<file path="src/rtl/riscv_pkg.sv">
// rtl/riscv_pkg.sv - shared RV32I widths and types
package riscv_pkg;

  localparam int XLEN       = 32;
  localparam int REG_ADDR_W = 5;
  localparam int NUM_REGS   = 32;

  typedef logic [REG_ADDR_W-1:0] reg_addr_t;
  typedef logic [XLEN-1:0]       xlen_t;

endpackage

</file>
<file path="src/rtl/decoder_5_to_32.sv">
// rtl/decoder_5_to_32.sv - 5-bit address to 32-bit one-hot select
module decoder_5_to_32
  import riscv_pkg::*;
(
  input  reg_addr_t             i_addr,
  output logic [NUM_REGS-1:0]   o_onehot
);

  assign o_onehot = NUM_REGS'(1) << i_addr;

endmodule

</file>
<file path="src/rtl/regfile_32x32.sv">
// rtl/regfile_32x32.sv - RV32I register file, 2 read + 1 write + debug read, write counter
module regfile_32x32 #(
  parameter int XLEN   = riscv_pkg::XLEN,
  parameter int BYPASS = 0,
  parameter int CNT_W  = 32
) (
  input  logic                        clk,
  input  logic                        rst,
  input  logic [riscv_pkg::REG_ADDR_W-1:0] rs1_addr,
  input  logic [riscv_pkg::REG_ADDR_W-1:0] rs2_addr,
  output logic [XLEN-1:0]             rs1_data,
  output logic [XLEN-1:0]             rs2_data,
  input  logic [riscv_pkg::REG_ADDR_W-1:0] rd_addr,
  input  logic [XLEN-1:0]             rd_data,
  input  logic                        rd_wren,
  input  logic [riscv_pkg::REG_ADDR_W-1:0] dbg_addr,
  output logic [XLEN-1:0]             dbg_data,
  output logic [CNT_W-1:0]            wr_count
);

  import riscv_pkg::*;

  logic [XLEN-1:0]     r_regs [1:NUM_REGS-1];
  logic [CNT_W-1:0]    r_wr_count;
  logic [NUM_REGS-1:0] w_onehot;
  logic [NUM_REGS-1:0] w_wen;
  logic [XLEN-1:0]     w_rd_vec [0:NUM_REGS-1];
  logic                w_fwd1;
  logic                w_fwd2;

  decoder_5_to_32 u_dec (
    .i_addr   (rd_addr),
    .o_onehot (w_onehot)
  );

  // Bit 0 masked off so x0 can never be written or counted.
  assign w_wen = (w_onehot & {NUM_REGS{rd_wren}}) & ~NUM_REGS'(1);

  always_ff @(posedge clk or posedge rst) begin
    if (rst) begin
      for (int i = 1; i < NUM_REGS; i++) r_regs[i] <= '0;
      r_wr_count <= '0;
    end else begin
      for (int i = 1; i < NUM_REGS; i++) begin
        if (w_wen[i]) r_regs[i] <= rd_data;
      end
      if (|w_wen) r_wr_count <= r_wr_count + CNT_W'(1);
    end
  end

  always_comb begin
    w_rd_vec[0] = '0;
    for (int i = 1; i < NUM_REGS; i++) w_rd_vec[i] = r_regs[i];
  end

  assign w_fwd1 = (BYPASS != 0) && rd_wren && (rd_addr != '0) && (rs1_addr == rd_addr);
  assign w_fwd2 = (BYPASS != 0) && rd_wren && (rd_addr != '0) && (rs2_addr == rd_addr);

  assign rs1_data = w_fwd1 ? rd_data : w_rd_vec[rs1_addr];
  assign rs2_data = w_fwd2 ? rd_data : w_rd_vec[rs2_addr];
  assign dbg_data = w_rd_vec[dbg_addr];
  assign wr_count = r_wr_count;

endmodule

</file>
<file path="config.mk">
export PLATFORM = ihp-sg13g2
export DESIGN_NAME = regfile_32x32
export DESIGN_NICKNAME = d
export VERILOG_FILES = /design/src/rtl/riscv_pkg.sv /design/src/rtl/decoder_5_to_32.sv /design/src/rtl/regfile_32x32.sv
export SDC_FILE = /design/constraint.sdc
export NUM_CORES = 2
export LEC_CHECK = 0
export ABC_AREA = 1
export BUFFER_PORTS_ARGS = -buffer_cell sg13g2_buf_2
export CAP_MARGIN = 30
export CORE_UTILIZATION = 60
export CTS_BUF_LIST = sg13g2_buf_2
export CTS_CLUSTER_DIAMETER = 30
export DETAILED_ROUTE_END_ITERATION = 6
export PLACE_DENSITY = 0.79
export SETUP_SLACK_MARGIN = 0.3
export SYNTH_ARGS = -nofsm -noshare
export SYNTH_HDL_FRONTEND = slang
export SYNTH_SLANG_ARGS = --single-unit
</file>
<file path="constraint.sdc">
create_clock -name clk -period 44.8 [get_ports clk]
set_input_delay 2.24 -clock clk [delete_from_list [all_inputs] [get_ports clk]]
set_output_delay 2.24 -clock clk [all_outputs]
set_load 0.02 [all_outputs]
</file>
Word-level counts from Yosys, hierarchy flattened --
Index checks and enable logic that the tools add are counted.
Word-level totals: bits of input ports 55, register bits after elaboration 1024, output and inout port bits 128
Operators by class: shift operators 1, add/sub/neg operators 1, bitwise logic cells 4, reduce and logical (&&, ||, !) cells 1, mux-type cells 9, $lt $le $gt $ge 3
Operators with widths (number):
- $bmux W32 S5 | 3
- $mux W32 | 6
- $add A32 B1 Y32 const B | 1
- $and A32 B32 Y32 | 1
- $shl A1 B5 Y32 const A | 1
- $reduce_or A31 Y1 | 1
- $ge A6 B6 Y1 const B | 3
- $not A5 Y6 | 3

Depth between registers and ports, before layout --
depth after elaboration 4, mapped depth 13

By module --
From an unflattened synthesis, not the netlist that was laid out.
Second synthesis, totals: cell total of the unflattened synthesis 9562, area total of the unflattened synthesis 122146.3 um^2
By module, submodules not included:
- regfile_32x32 | cells each 9505, area an instance 121565.7 um^2, sequential area each 50164.5 um^2, instances 1
- decoder_5_to_32 | cells each 57, area an instance 580.6 um^2, sequential area each 0.0 um^2, instances 1

Worst setup path after synthesis --
OpenSTA, ideal clock, no wires.
kind input -> output, from in rs2_addr[0] (netlist bit), to out rs2_data[15], stages 11, arrival time 3301 ps, setup slack 39259 ps, cells stage by stage buf_2 > inv_1 > buf_2 > nor2_1 > buf_2 > buf_4 > buf_2 > buf_2 > a221oi_1 > a21o_1 > o21ai_1
On the way: cells in the longest elaborated chain, start to end 4
Ends and longest elaborated chain:
- from (decl) | line regfile_32x32.sv:10 | input logic [riscv_pkg::REG_ADDR_W-1:0] rs2_addr,
- $not A5 Y6 (not written as such) | line regfile_32x32.sv:60 | assign rs2_data = w_fwd2 ? rd_data : w_rd_vec[rs2_addr];
- $bmux W32 S5 | line regfile_32x32.sv:60
- $mux W32 (not written as such) (2 in a row) | line regfile_32x32.sv:60
- to (decl) | line regfile_32x32.sv:12 | output logic [XLEN-1:0] rs2_data,
Every way passes these cells. The select of a mux whose other input is x is not followed.

Worst setup path after layout --
from in rs1_addr[2] (netlist bit), to out rs1_data[17]
On the way: cells in the longest elaborated chain, start to end 4
Ends and longest elaborated chain:
- from (decl) | line regfile_32x32.sv:9 | input logic [riscv_pkg::REG_ADDR_W-1:0] rs1_addr,
- $not A5 Y6 (not written as such) | line regfile_32x32.sv:59 | assign rs1_data = w_fwd1 ? rd_data : w_rd_vec[rs1_addr];
- $bmux W32 S5 | line regfile_32x32.sv:59
- $mux W32 (not written as such) (2 in a row) | line regfile_32x32.sv:59
- to (decl) | line regfile_32x32.sv:11 | output logic [XLEN-1:0] rs1_data,
Every way passes these cells. The select of a mux whose other input is x is not followed.

==> reports/results.txt <==
status: finished, violations left
failing checks: fanout limit
crit-path max FO: 8
TritonCTS clock tree: done
hold path endpoint: r_regs[771]
fillcell total: 10,600
Post-CTS Setup Bufs: 0
R2R Path Start: wr_count[1]
final hold violations: 0
Final Total Pwr: 2.44 mW
Int Pwr: 1.77 mW
Core Box Area: 200,000 um^2
ratio of cells with drive above 1 in the final layout: 6.61%
I/O Pins: 183
min-delay src: r_regs[771]
Max Freq: 130 MHz
setup TNS: 0 ns
via count: 77,800
GRT overflow: 0
Gate Count Post-Synth: 9,546
DR WL/cell: 36.6 um
most common cell after layout, fill and taps aside: o21ai_1
library cells used by synthesis: 29
Via-to-Cell Ratio: 7.44
Worst Tran Pin Value: 0.648 ns
vias in the first global route: 69,900
Hold Path Stages: 2
worst reg-to-reg path cell count: 8
first-pass GRT wire length: 549,000 um
die width: 485 um
Clock Path Buffers: 4
fin util: 64.1%
#FFs+latches synth: 1,024
unrepaired setup endpoints after global routing: no
critical path startpoint category: input pin
tap cell count: 0
Crit path max-delay family: buffers and inverters
kind of critical path: in -> out
max cap viols: 0
Hold Crit Class: reg -> reg
total track usage: 20.2%
FF-to-FF End: wr_count[31]
Most used DFF post-synth: dfrbpq_1
area grow syn2layout: 5.85%
Netlist Area Pre-Place: 121,000 um^2
Worst Path Buf+Inv: 13
DRC Markers: 0
WP data arrival: 5.45 ns
full die area: 235,000 um^2
Root Driver: buf_2
DRT Pass-1 Iters: 5
post-CTS sizing: 0
hpwl dp: 299,000 um
Final Skew: 0.0105 ns
PortBufs: 182
number of H-tree levels: 6
worst path cell trace: buf_2, buf_1, buf_1, buf_1, buf_1, buf_1, buf_1, buf_1, buf_1, buf_1, buf_1, buf_1, nand2_1, o21ai_1, nand2_1, nand3_1, nand4_1, and2_1, a22oi_1, buf_2
TritonCTS Buffers: 347
max incr delay on CP: 0.26 ns
register-to-register setup slack: 42.90 ns
Clock Pin Slew Worst Setup and Hold Paths: 0.04 ns
Sw Share: 27.3%
Seq pwr share: 63.6%
Net Sw Power: 0.665 mW
Initial Utilization: 60.6%
num rows: 118
critical path's most frequent cell: buf_1
drt initial violations: 9,411
Die Height: 485 um
final setup violating endpoints: 0
max-slew violations: 0
final net count: 10,300
Detail Route Antenna Nets: 0
routability cong.: 0.602
Worst Path Required: 42.56 ns
Final period util: 17.2%
Final Critical Period: 7.69 ns
slowest stage cell on the critical path: buf_1
PD cells: 19.0 nW/um^2
antenna violations before repair: 4
worst-skew pair later-pin latency: 0.80 ns
multi-input logic area: 57,900 um^2
Post-Route WL: 383,000 um
register area: 50,200 um^2
Max-slew headroom: 74.1%
Comb pwr share: 16.8%
pins over their fanout limit: 1
CTS Hold Bufs: 0
Synth Net Count: 9,601
Peak VDD IR: 1.01 mV
leak pwr: 5060 nW
most frequent cells in the layout: o21ai_1 (2,234), nand2_1 (1,881), buf_1 (1,456)
pin count of the biggest net entering global routing: 17
clock sinks: 1,024
Seq/Total Area, Yosys: 41.3%
Yosys Warn Count: 1
Clk pwr share: 19.6%
Worst Setup End Kind: output port
Syn Area/Cell: 12.7 um^2
[routing by layer]
| layer | GRT usage (%) | vias up | wire [um] |
|---|---|---|---|
| Metal5 | 0.830 | - | 8220 |
| Metal4 | 4.12 | 577 | 58000 |
| Metal3 | 33.1 | 7120 | 172000 |
| Metal2 | 43.8 | 35700 | 145000 |
| Metal1 | - | 34400 | - |
[sequential cells by signal, summed over array words and instances (netlist names)]
name	count
r_regs	992
wr_count	32
[logic make-up (layout without fill, tap and decap cells)]
family,Yosys count,count (layout),synth area share (%)
other,0,4,0
muxes,4,4,0.0598
and+or+nand+nor,2832,2832,18.4
xor gates and xnor gates,19,19,0.227
buffers and inverters,1900,2812,11.0
AOI/OAI and AO/OA,3767,3767,28.9
DFF,1024,1024,41.3
[worst min-delay path, delay by kind of cell, from the launching register on]
family             cells  cell delay, ns
AOI/OAI and AO/OA      1            0.04
DFF                    1            0.18
and+or+nand+nor        1            0.04
[power by group through the flow]
stage / Combinational (mW) / Sequential, mW / Clock (mW)
5_1_grt: 0.446 / 1.56 / 0.506
6_report: 0.409 / 1.55 / 0.478
4_1_cts: 0.395 / 1.55 / 0.458
3_3_place_gp: 0.377 / 1.56 / 0
2_1_floorplan: 0.314 / 1.59 / 0
3_5_place_dp: 0.393 / 1.56 / 0
[how the worst max path moves through the flow]
| stage | startpoint | endpoint | slack (ns) | cells past startpoint |
|---|---|---|---|---|
| finish | rs1_addr[2] | rs1_data[17] | 37.11 | 20 |
| global route | rs1_addr[2] | rs1_data[17] | 36.97 | 20 |
| CTS | rs1_addr[2] | rs1_data[25] | 37.26 | 19 |
| detailed placement | rs1_addr[2] | rs1_data[25] | 37.26 | 19 |
| global placement | rs1_addr[2] | rs1_data[17] | 37.30 | 20 |
| floorplan | rst | r_regs[0] | 25.21 | 1 |
[Yosys cell counts (12+ instances only)]
master	number	area [um^2]
a21o_1	104	1320
a21oi_1	1272	11500
a221oi_1	85	1230
a22oi_1	72	781
and2_1	40	363
buf_1	945	6860
buf_2	337	3060
dfrbpq_1	1024	50200
inv_1	610	3320
nand2_1	1881	13700
nand2b_1	62	562
nand3_1	578	5240
nand3b_1	12	152
nand4_1	95	1030
nor2_1	99	719
nor2b_1	15	136
nor3_1	39	354
o21ai_1	2234	20300
xnor2_1	13	189
[layout make-up]
type                    instances  share of cell area, %
clock buffers                 377                   2.66
repair buffers               1638                   9.51
flip-flops and latches       1024                   39.0
inverters                     610                   2.58
diodes                          4                 0.0169
clock inverters               187                   1.16
multi-input cells            6622                   45.0
[through the flow]
stage | area, um^2 | instances | setup slack, ns | hold slack [ns]
after floorplan | 121000 | 9546 | 25.21 | 0.268
after global placement | 124000 | 9894 | 37.30 | 0.270
after detailed placement | 124000 | 9894 | 37.26 | 0.281
after CTS | 128000 | 10500 | 37.26 | 0.294
after global routing | 128000 | 10500 | 36.97 | 0.306
final | 129000 | 10500 | 37.11 | 0.293
Power figures use the tool's default switching activity.
